### src/rtl/uart_tx.sv
// rtl/uart_tx.sv - serial transmitter with input FIFO, configurable data and stop bits

module uart_tx_fifo #(
  parameter int WIDTH = 8,
  parameter int DEPTH = 4
) (
  input  logic             clk,
  input  logic             reset,
  input  logic [WIDTH-1:0] wr_tdata,
  input  logic             wr_tvalid,
  output logic             wr_tready,
  output logic [WIDTH-1:0] rd_tdata,
  output logic             rd_tvalid,
  input  logic             rd_tready,
  output logic             empty_next
);
  localparam int AW = $clog2(DEPTH);
  localparam logic [AW:0] FULL_COUNT = (AW+1)'(DEPTH);

  logic [AW-1:0]    wr_ptr_q, wr_ptr_d;
  logic [AW-1:0]    rd_ptr_q, rd_ptr_d;
  logic [AW:0]      count_q, count_d;
  logic [WIDTH-1:0] mem_q [DEPTH];
  logic [WIDTH-1:0] mem_d [DEPTH];
  logic             push, pop;

  // Ready reflects only the registered occupancy; a same-cycle pop never raises it.
  assign wr_tready = (count_q != FULL_COUNT);
  assign rd_tvalid = (count_q != '0);
  assign rd_tdata  = mem_q[rd_ptr_q];
  assign push      = wr_tvalid && wr_tready;
  assign pop       = rd_tready && rd_tvalid;

  // Next pointers, occupancy and storage contents.
  always_comb begin
    mem_d    = mem_q;
    wr_ptr_d = wr_ptr_q;
    rd_ptr_d = rd_ptr_q;
    count_d  = count_q;
    if (push) begin
      mem_d[wr_ptr_q] = wr_tdata;
      wr_ptr_d        = wr_ptr_q + AW'(1);
    end
    if (pop) begin
      rd_ptr_d = rd_ptr_q + AW'(1);
    end
    case ({push, pop})
      2'b10:   count_d = count_q + (AW+1)'(1);
      2'b01:   count_d = count_q - (AW+1)'(1);
      default: count_d = count_q;
    endcase
    empty_next = (count_d == '0);
  end

  // Storage needs no reset; pointers and occupancy clear synchronously.
  always_ff @(posedge clk) begin
    mem_q <= mem_d;
    if (reset) begin
      wr_ptr_q <= '0;
      rd_ptr_q <= '0;
      count_q  <= '0;
    end else begin
      wr_ptr_q <= wr_ptr_d;
      rd_ptr_q <= rd_ptr_d;
      count_q  <= count_d;
    end
  end
endmodule

module uart_tx #(
  parameter int CLOCK_HZ    = 27000000,
  parameter int BIT_RATE_HZ = 115200,
  parameter int DATA_BITS   = 8,
  parameter int STOP_BITS   = 1,
  parameter int FIFO_DEPTH  = 4
) (
  input  logic                 clk,
  input  logic                 reset,
  input  logic [DATA_BITS-1:0] tx_data,
  input  logic                 tx_valid,
  output logic                 tx_ready,
  output logic                 tx,
  output logic                 busy
);
  localparam int BIT_CYCLES = CLOCK_HZ / BIT_RATE_HZ;
  localparam int CW         = $clog2(BIT_CYCLES);
  localparam logic [CW-1:0] CYC_LAST  = CW'(BIT_CYCLES - 1);
  localparam logic [2:0]    DATA_LAST = 3'(DATA_BITS - 1);
  localparam logic [2:0]    STOP_LAST = 3'(STOP_BITS - 1);

  localparam logic [1:0] S_IDLE  = 2'd0;
  localparam logic [1:0] S_START = 2'd1;
  localparam logic [1:0] S_DATA  = 2'd2;
  localparam logic [1:0] S_STOP  = 2'd3;

  logic [1:0]           state_q, state_d;
  logic [CW-1:0]        cyc_q, cyc_d;
  logic [2:0]           bitn_q, bitn_d;
  logic [DATA_BITS-1:0] shift_q, shift_d;
  logic                 tx_q, tx_d;
  logic                 busy_q, busy_d;

  logic [DATA_BITS-1:0] fifo_tdata;
  logic                 fifo_tvalid;
  logic                 fifo_pop;
  logic                 fifo_empty_next;
  logic                 cyc_last;

  uart_tx_fifo #(
    .WIDTH (DATA_BITS),
    .DEPTH (FIFO_DEPTH)
  ) u_fifo (
    .clk        (clk),
    .reset      (reset),
    .wr_tdata   (tx_data),
    .wr_tvalid  (tx_valid),
    .wr_tready  (tx_ready),
    .rd_tdata   (fifo_tdata),
    .rd_tvalid  (fifo_tvalid),
    .rd_tready  (fifo_pop),
    .empty_next (fifo_empty_next)
  );

  assign cyc_last = (cyc_q == CYC_LAST);
  assign tx       = tx_q;
  assign busy     = busy_q;

  // Frame sequencer: start bit, LSB-first data, stop bits, chaining queued words with no gap.
  always_comb begin
    state_d  = state_q;
    cyc_d    = cyc_q;
    bitn_d   = bitn_q;
    shift_d  = shift_q;
    tx_d     = tx_q;
    fifo_pop = 1'b0;
    case (state_q)
      S_IDLE: begin
        tx_d = 1'b1;
        if (fifo_tvalid) begin
          fifo_pop = 1'b1;
          shift_d  = fifo_tdata;
          tx_d     = 1'b0;
          cyc_d    = '0;
          state_d  = S_START;
        end
      end
      S_START: begin
        if (cyc_last) begin
          cyc_d   = '0;
          tx_d    = shift_q[0];
          shift_d = shift_q >> 1;
          bitn_d  = '0;
          state_d = S_DATA;
        end else begin
          cyc_d = cyc_q + CW'(1);
        end
      end
      S_DATA: begin
        if (cyc_last) begin
          cyc_d = '0;
          if (bitn_q == DATA_LAST) begin
            tx_d    = 1'b1;
            bitn_d  = '0;
            state_d = S_STOP;
          end else begin
            tx_d    = shift_q[0];
            shift_d = shift_q >> 1;
            bitn_d  = bitn_q + 3'd1;
          end
        end else begin
          cyc_d = cyc_q + CW'(1);
        end
      end
      default: begin
        // Stop phase: bitn counts completed stop bits.
        if (cyc_last) begin
          cyc_d = '0;
          if (bitn_q == STOP_LAST) begin
            bitn_d = '0;
            if (fifo_tvalid) begin
              fifo_pop = 1'b1;
              shift_d  = fifo_tdata;
              tx_d     = 1'b0;
              state_d  = S_START;
            end else begin
              state_d = S_IDLE;
            end
          end else begin
            bitn_d = bitn_q + 3'd1;
          end
        end else begin
          cyc_d = cyc_q + CW'(1);
        end
      end
    endcase
  end

  // Busy is the registered image of "not idle or words still queued".
  always_comb begin
    busy_d = (state_d != S_IDLE) || !fifo_empty_next;
  end

  // State registers; reset aborts any frame and parks the line high.
  always_ff @(posedge clk) begin
    if (reset) begin
      state_q <= S_IDLE;
      cyc_q   <= '0;
      bitn_q  <= '0;
      shift_q <= '0;
      tx_q    <= 1'b1;
      busy_q  <= 1'b0;
    end else begin
      state_q <= state_d;
      cyc_q   <= cyc_d;
      bitn_q  <= bitn_d;
      shift_q <= shift_d;
      tx_q    <= tx_d;
      busy_q  <= busy_d;
    end
  end
endmodule

### config.mk
export PLATFORM = ihp-sg13g2
export DESIGN_NAME = uart_tx
export DESIGN_NICKNAME = d
export VERILOG_FILES = /design/src/rtl/uart_tx.sv
export SDC_FILE = /design/constraint.sdc
export NUM_CORES = 1
export LEC_CHECK = 0
export BUFFER_PORTS_ARGS = -buffer_cell sg13g2_buf_2
export CELL_PAD_IN_SITES_DETAIL_PLACEMENT = 0
export CELL_PAD_IN_SITES_GLOBAL_PLACEMENT = 1
export CORE_ASPECT_RATIO = 1.4
export CORE_UTILIZATION = 46
export DETAILED_ROUTE_END_ITERATION = 6
export PLACE_DENSITY = 0.83
export RECOVER_POWER = 50
export SYNTH_ARGS = -nofsm -noshare
export SYNTH_HDL_FRONTEND = slang
export SYNTH_SLANG_ARGS = --single-unit
### constraint.sdc
create_clock -name clk -period 3.3 [get_ports clk]
set_input_delay 0.495 -clock clk [delete_from_list [all_inputs] [get_ports clk]]
set_output_delay 0.495 -clock clk [all_outputs]
set_load 0.02 [all_outputs]
# Word-level counts from Yosys, hierarchy flattened
# Index checks and enable logic that the tools add are counted.
dict set report word_totals {
  output_inout_bits 3
  input_bits 11
  regBits 62
  elab_cells 96
}
dict set report classes {
  mux 43
  add_sub_neg 6
  bitwise 3
  n_lt_le_gt_ge 3
  eq_ne 11
  n_reduce_logical 17
}
# operator count
set ops {}
lappend ops {{8-bit 2-to-1 mux} 12}
lappend ops {{32-bit bitwise mux} 1}
lappend ops {{8-bit one-hot mux with 3 select lines} 1}
lappend ops {{8-bit binary-select mux with 2-bit select} 1}
lappend ops {{8-bit demux with 2-bit select} 1}
lappend ops {{3-bit 2-to-1 mux} 5}
lappend ops {{2-bit 2-to-1 mux} 6}
lappend ops {{1-bit 2-to-1 mux} 11}
lappend ops {{5-bit AND reduction} 2}
lappend ops {{3-bit one-hot mux with 3 select lines} 1}
lappend ops {{8-bit by 1-bit adder with 8-bit output, second input constant} 1}
lappend ops {{8-bit == test, second input constant} 1}
lappend ops {{4-bit nonzero test} 2}
lappend ops {{3-bit by 1-bit adder with 3-bit output, second input constant} 2}
lappend ops {{3-bit >= comparator, second input constant} 2}
lappend ops {{3-bit logical NOT} 2}
lappend ops {{2-bit != test, second input constant} 3}
lappend ops {{2-bit NOT with 3-bit output} 2}
lappend ops {{2-bit one-hot mux with 3 select lines} 1}
lappend ops {{3-bit one-hot mux with 2 select lines} 1}
lappend ops {{2-bit by 1-bit adder with 2-bit output, second input constant} 2}
lappend ops {{2-bit by 1-bit == test with 1-bit output, second input constant} 2}
lappend ops {{2-bit == test, second input constant} 2}
lappend ops {{2-bit nonzero test} 2}
lappend ops {{other kinds (15)} 17}

# Logic depth before layout (Yosys ltp)
# Gate-level depths: netlist (run 1).
dict set report depth {
  ltp_word 11
  mapped_depth 8
  ltp_nobuf 5
}

# By module
# Synthesis (run 1) repeated with hierarchy kept, for this count alone.
dict set report hier_totals {
  cells_unflattened 298
  area_unflattened_um2 5878.5
}
# mod area_each_um2 cells_each n_inst
set by_module_without_submodules {}
lappend by_module_without_submodules {uart_tx_fifo 3403.8 134 1}
lappend by_module_without_submodules {uart_tx 2474.7 164 1}

# Worst setup path after synthesis (run 1)
# No wires, ideal clock.
dict set report synth_path {
  kind {input-to-reg}
  from {input tx_valid}
  to {register u_fifo.mem_q[16] in the netlist's numbering}
  t_arrival_ns 1.124
  path_slack_ns 2.055
  n_path_buf 0
  stages 5
  cell_sequence {inv_1 -> a21oi_2 -> nand2_1 -> nor2_2 -> mux2_1}
}
dict set report synth_via {
  elab_chain_len 1
}
# item line
set synth_lines {}
lappend synth_lines {{start, declared} 80} ;# input logic tx_valid,
lappend synth_lines {{1-bit logical AND} 31} ;# assign push = wr_tvalid && wr_tready;
lappend synth_lines {{end signal, assigned} 57} ;# mem_q <= mem_d;
lappend synth_lines {{end, declared} 23} ;# logic [WIDTH-1:0] mem_q [DEPTH];
# Every way passes these cells.
# A chain may end at the register's enable or synchronous reset.

# Worst setup path in the final report (run 1)
dict set report layout_path {
  from {register u_fifo.count_q[0]}
  to {register u_fifo.mem_q[18] in the netlist's numbering}
}
dict set report layout_via {
  elab_chain_len 2
}
# item line
set layout_lines {}
lappend layout_lines {{start, declared} 22} ;# logic [AW:0] count_q, count_d;
lappend layout_lines {{start signal, assigned} 65} ;# count_q <= count_d;
lappend layout_lines {{3-bit != test} 28} ;# assign wr_tready = (count_q != FULL_COUNT);
lappend layout_lines {{1-bit logical AND} 31}
# Every way passes these cells.

==> results.ini, run 1 <==
[outcome]
outcome=complete, but fails checks
violations=fanout limit

[global_route]
grt.total_usage_pct=5.949
antenna_found_initial=0
grt_pass1_vias=2457
grt_pass1_wl_mm=14.86
grt_max_degree=17
grt.overflow.total=0

[timing]
final_period_minus_worst_setup_slack_ns=1.716
drv_fanout=1
slew_headroom_pct=78.60
tns_ns=0
hold_viol=0
setup_violations=0
rsz0062_at_grt=no
finalCritPeriodShare_pct=51.99
max_freq_mhz=582.9
slew_viol_final=0
worstMarginPinSlew_ns=0.5366
finClkSkew_ns=0.01035

[clocking]
clkTransAtPathRegs_ns=0.03
cts_max_path_buffers=2
clock-sinks=62
ctsHoldBuffers=0
worstSkewPairLatency_ns=0.34
htreeDepth=4
tritoncts=done
cts_buffers=17
post-cts-setup-buffer-count=0
cts_root_buf=buf_4
cts_resized=0

[place]
dpl.cell_count=373
port_buffers=13
gp_congestion=0.4626
dp_hpwl_mm=6.388

[die]
ios=14
taps=0
die_area_um2=22240
start_util_pct=47.11
num_rows=35
core_area_um2=12640
die_y_um=169.6
die_w_um=131.1

[power]
ir_worst_vdd_uv=4053
p_per_area_nw_per_um2=385.7
power_leakage_nw=399.5

[yosys]
yosys_register_bits=62
ys_seq_area_share_pct=51.02
syn_area_per_cell_um2=19.98
ys.flop_type=dfrbpq_1
synthTopCellsByArea=dfrbpq_1 51%, mux2_1 12%, a21oi_1 5.2%
yosys_warnings=1
synth_top_area_share_pct=51.02
synth_area_um2=5953
synth_cell_types=39
synth_top_area_cell=dfrbpq_1
syn_inst=298

[layout]
fin_nets=403
fillers=711
regArea_um2=3037
multiInputGateArea_um2=2567
area_growth_syn_to_layout_pct=13.41
drive_above_1_share_pct=9.184
diodes=0
finalNonFillerCells=392

[drt]
drt_iter0_markers=128
first_pass_iters=4
ant_nets=0
finalWirelength_mm=8.635
route.detailed.drc=0
vias_per_cell=5.949
avgRoutedWirePerCell_um=22.03
via_count=2332

[worst_setup_path]
worstPathMaxFanout=8
start_kind=flop
end_kind=flop
crit_required_ns=3.51
crit_arrival_ns=1.93
crit_type=reg -> reg

[flow_run]
drv_cap=0

[hold_path]
hold_class=reg -> reg

==> state kept, by name, summed over array words and instances, names as in the netlist, 2 cells and up <==
register         count
cyc_q                8
shift_q              8
state_q              2
u_fifo.mem_q        32
u_fifo.wr_ptr_q      2
u_fifo.rd_ptr_q      2
u_fifo.count_q       3
bitn_q               3
==> stage by stage <==
step / setup slack (ns) / util [%] / power, mW / cell area (um^2) / hold slack [ns]
4_1_cts: 1.802 / 53.68 / 2.624 / 6784 / 0.2916
5_1_grt: 1.408 / 53.42 / 2.735 / 6751 / 0.3062
3_5_place_dp: 1.722 / 50.50 / 2.041 / 6381 / 0.2828
3_3_place_gp: 1.757 / 50.50 / 2.033 / 6381 / 0.2811
6_report: 1.584 / 53.42 / 2.604 / 6751 / 0.2934
2_1_floorplan: 2.055 / - / 1.951 / 6396 / 0.2680
==> cells by family (layout without fill, tap and decap cells) <==
family / Yosys count / in the layout / share of synthesized area (%)
buf+inv: 26 / 59 / 5.242
mux: 48 / 48 / 17.31
xor+xnor: 4 / 4 / 0.9753
flops: 62 / 62 / 51.02
other cells: 1 / 62 / 0.1219
compound gates: 54 / 54 / 8.624
simple gates: 103 / 103 / 16.70
==> path summary, 6_finish.rpt <==
| check | slack (ns) | from | to | cells past startpoint |
|---|---|---|---|---|
| worst min register to register | 0.29 | shift_q[0]$_SDFFE_PP0P_ | shift_q[0]$_SDFFE_PP0P_ | 2 |
| worst min-delay path | 0.29 | shift_q[0]$_SDFFE_PP0P_ | shift_q[0]$_SDFFE_PP0P_ | 2 |
| worst max register to register | 1.58 | u_fifo.count_q[0]$_SDFF_PP0_ | u_fifo.mem_q[18]$_DFFE_PP_ | 6 |
| worst max-delay path | 1.58 | u_fifo.count_q[0]$_SDFF_PP0_ | u_fifo.mem_q[18]$_DFFE_PP_ | 6 |
==> cells in the mapped netlist (3+ instances only) <==
| cell type | count |
|---|---|
| dfrbpq_1 | 62 |
| mux2_1 | 40 |
| a21oi_1 | 34 |
| nor3_1 | 27 |
| nor2_1 | 19 |
| o21ai_1 | 14 |
| nand2_1 | 10 |
| inv_1 | 9 |
| nand3_1 | 9 |
| mux4_1 | 8 |
| buf_8 | 7 |
| buf_1 | 5 |
| and2_1 | 4 |
| nand3b_1 | 4 |
| nor2_2 | 4 |
| nor2b_1 | 4 |
| or3_1 | 4 |
| and3_1 | 3 |
==> area by class of cell <==
class                      count  area share [%]
tie                           62           6.665
multi-input combinational    209           38.03
sequential                    62           44.99
timing repair buffer          31           3.628
clock buffer                  17           5.805
inverter                       9          0.7256
clock inverter                 2          0.1612
==> layout by cell type, fill, tap and decap left out, types with 2 or more instances in the layout <==
cell type	instances
and4_2	2
a21oi_1	35
dfrbpq_1	62
buf_2	11
or2_1	2
nor2_1	22
nor2b_1	4
nand3b_1	4
nand4_1	2
buf_8	16
a21o_1	2
buf_1	20
inv_1	11
nand2b_1	2
mux2_1	40
nand2_1	10
nor4_1	2
or3_1	4
and2_1	4
nor3_1	27
tiehi	62
a22oi_1	2
and3_1	3
xnor2_1	2
nand3_1	9
mux4_1	8
o21ai_1	14
xor2_1	2
==> critical path, cell delays in order (launching register included) <==
cell	delay [ns]
dfrbpq_1	0.20
buf_1	0.15
nor2_1	0.09
a21oi_1	0.29
nand2_1	0.15
nor2_1	0.44
mux2_1	0.26
==> power breakdown <==
part	switching, mW	internal, mW
clock network	0.206	0.366
logic	0.330	0.331
registers	0.0775	1.29
total	0.614	1.99
==> metal layers <==
metal	routed length [um]	vias up	track usage (%)
Metal1	-	1259	-
Metal2	5044	1036	16.09
Metal3	3450	37	8.685
Metal4	141	0	0.04296
Metal5	0	-	0
Power figures use the tool's default switching activity.
==> run 2: changes to the inputs <==
==> constraint.sdc (replaced) <==
create_clock -name clk -period 1.79 [get_ports clk]
set_input_delay 0.2685 -clock clk [delete_from_list [all_inputs] [get_ports clk]]
set_output_delay 0.2685 -clock clk [all_outputs]
set_load 0.02 [all_outputs]
==> results.ini, run 2 (same netlist as run 1, synthesis figures left out) <==
[global_route]
grt.overflow.total=0
grt_pass1_wl_mm=14.88
grt_max_degree=17
grt_pass1_vias=2454
grt.total_usage_pct=6.004
antenna_found_initial=0

[clocking]
clkTransAtPathRegs_ns=0.03
worstSkewPairLatency_ns=0.33
cts_resized=0
cts_buffers=17
cts_max_path_buffers=2
tritoncts=done
cts_root_buf=buf_4
ctsHoldBuffers=0
clock-sinks=62
htreeDepth=4
post-cts-setup-buffer-count=0

[timing]
slew_headroom_pct=79.58
setup_violations=0
rsz0062_at_grt=no
setup_ws_ns=0.2882
final_period_minus_worst_setup_slack_ns=1.502
hold_ws_ns=0.1044
drv_fanout=1
hold_viol=0
worstMarginPinSlew_ns=0.5119
max_freq_mhz=665.9
slew_viol_final=0
tns_ns=0
finalCritPeriodShare_pct=83.90
finClkSkew_ns=0.007325

[die]
start_util_pct=47.11
die_area_um2=22240
ios=14
die_w_um=131.1
core_area_um2=12640
num_rows=35
die_y_um=169.6
taps=0

[drt]
route.detailed.drc=0
first_pass_iters=4
vias_per_cell=5.949
via_count=2344
ant_nets=0
drt_iter0_markers=137
avgRoutedWirePerCell_um=22.66
finalWirelength_mm=8.927

[layout]
top_regs=u_fifo.mem_q: 32 flops, cyc_q: 8 flops, shift_q: 8 flops
finalNonFillerCells=394
area_growth_syn_to_layout_pct=13.72
layout_common_cells=62 x dfrbpq_1, 62 x tiehi, 40 x mux2_1
top_register=u_fifo.mem_q
regArea_um2=3037
fin_nets=405
largest_reg_flops=32
finalCoreUtilization_pct=53.57
drive_above_1_share_pct=9.391
diodes=0
fillers=716
stdcell_area_um2=6770
multiInputGateArea_um2=2571

[power]
power_leakage_nw=395.9
power.total_mw=4.797
p_per_area_nw_per_um2=708.6
ir_worst_vdd_uv=5417

[place]
gp_congestion=0.4619
dp_slack_ns=0.3701
port_buffers=13
dpl_cell_area_um2=6398
dpl.cell_count=375
dp_hpwl_mm=6.563

[worst_setup_path]
crit_required_ns=1.97
critPathMostFrequentCell=buf_1
start_kind=flop
slowest_stage=nor4_1
end_kind=flop
worstPathMaxFanout=8
crit_arrival_ns=1.68
max_stage_delay_ns=0.27
crit_type=reg -> reg
path_cells=nand2b_2, nor4_1, buf_1, or2_1, buf_1, a21oi_1, nor3_1

[outcome]
violations=fanout limit
outcome=complete, but fails checks

[hold_path]
hold_class=in -> reg

[flow_run]
drv_cap=0

==> run 2: cell count changes in the layout (fill, tap and decap cells not counted) <==
cell	delta
nor2_1	-1
buf_1	+2
nor2_2	+1
==> run 2: where the power goes <==
group	switching (mW)	internal, mW
registers	0.149	2.38
logic	0.595	0.608
clock network	0.387	0.675
total	1.13	3.67
==> run 2: critical path: cells and delay by family (launching register included) <==
family,cells,cell delay [ns]
AND/OR/NAND/NOR,4,0.65
buffers and inverters,2,0.39
AO/OA/AOI/OAI,1,0.10
flip-flops,1,0.21
==> run 2: final timing paths <==
kind / from / to / slack (ns) / cells after the start
worst min-delay path: reset / u_fifo.rd_ptr_q[0]$_SDFFE_PP0P_ / 0.10 / 2
worst min register to register: shift_q[0]$_SDFFE_PP0P_ / shift_q[0]$_SDFFE_PP0P_ / 0.29 / 2
worst max-delay path: cyc_q[1]$_SDFFE_PP0P_ / shift_q[2]$_SDFFE_PP0P_ / 0.29 / 7
worst max register to register: cyc_q[1]$_SDFFE_PP0P_ / shift_q[2]$_SDFFE_PP0P_ / 0.29 / 7
==> run 2: final cells by class <==
| cell class | count | share of cell area (%) |
|---|---|---|
| clock buffers | 17 | 5.789 |
| clock inverters | 2 | 0.1608 |
| inverters | 9 | 0.7237 |
| multi-input cells | 209 | 37.98 |
| flip-flops and latches | 62 | 44.87 |
| tie cells | 62 | 6.647 |
| repair buffers | 33 | 3.833 |
==> run 2: layer usage <==
metal,GRT usage (%),wire [um],vias up
Metal1,-,-,1262
Metal2,16.71,5144,1043
Metal3,8.432,3535,39
Metal4,0.02148,247,0
Metal5,0,0,-
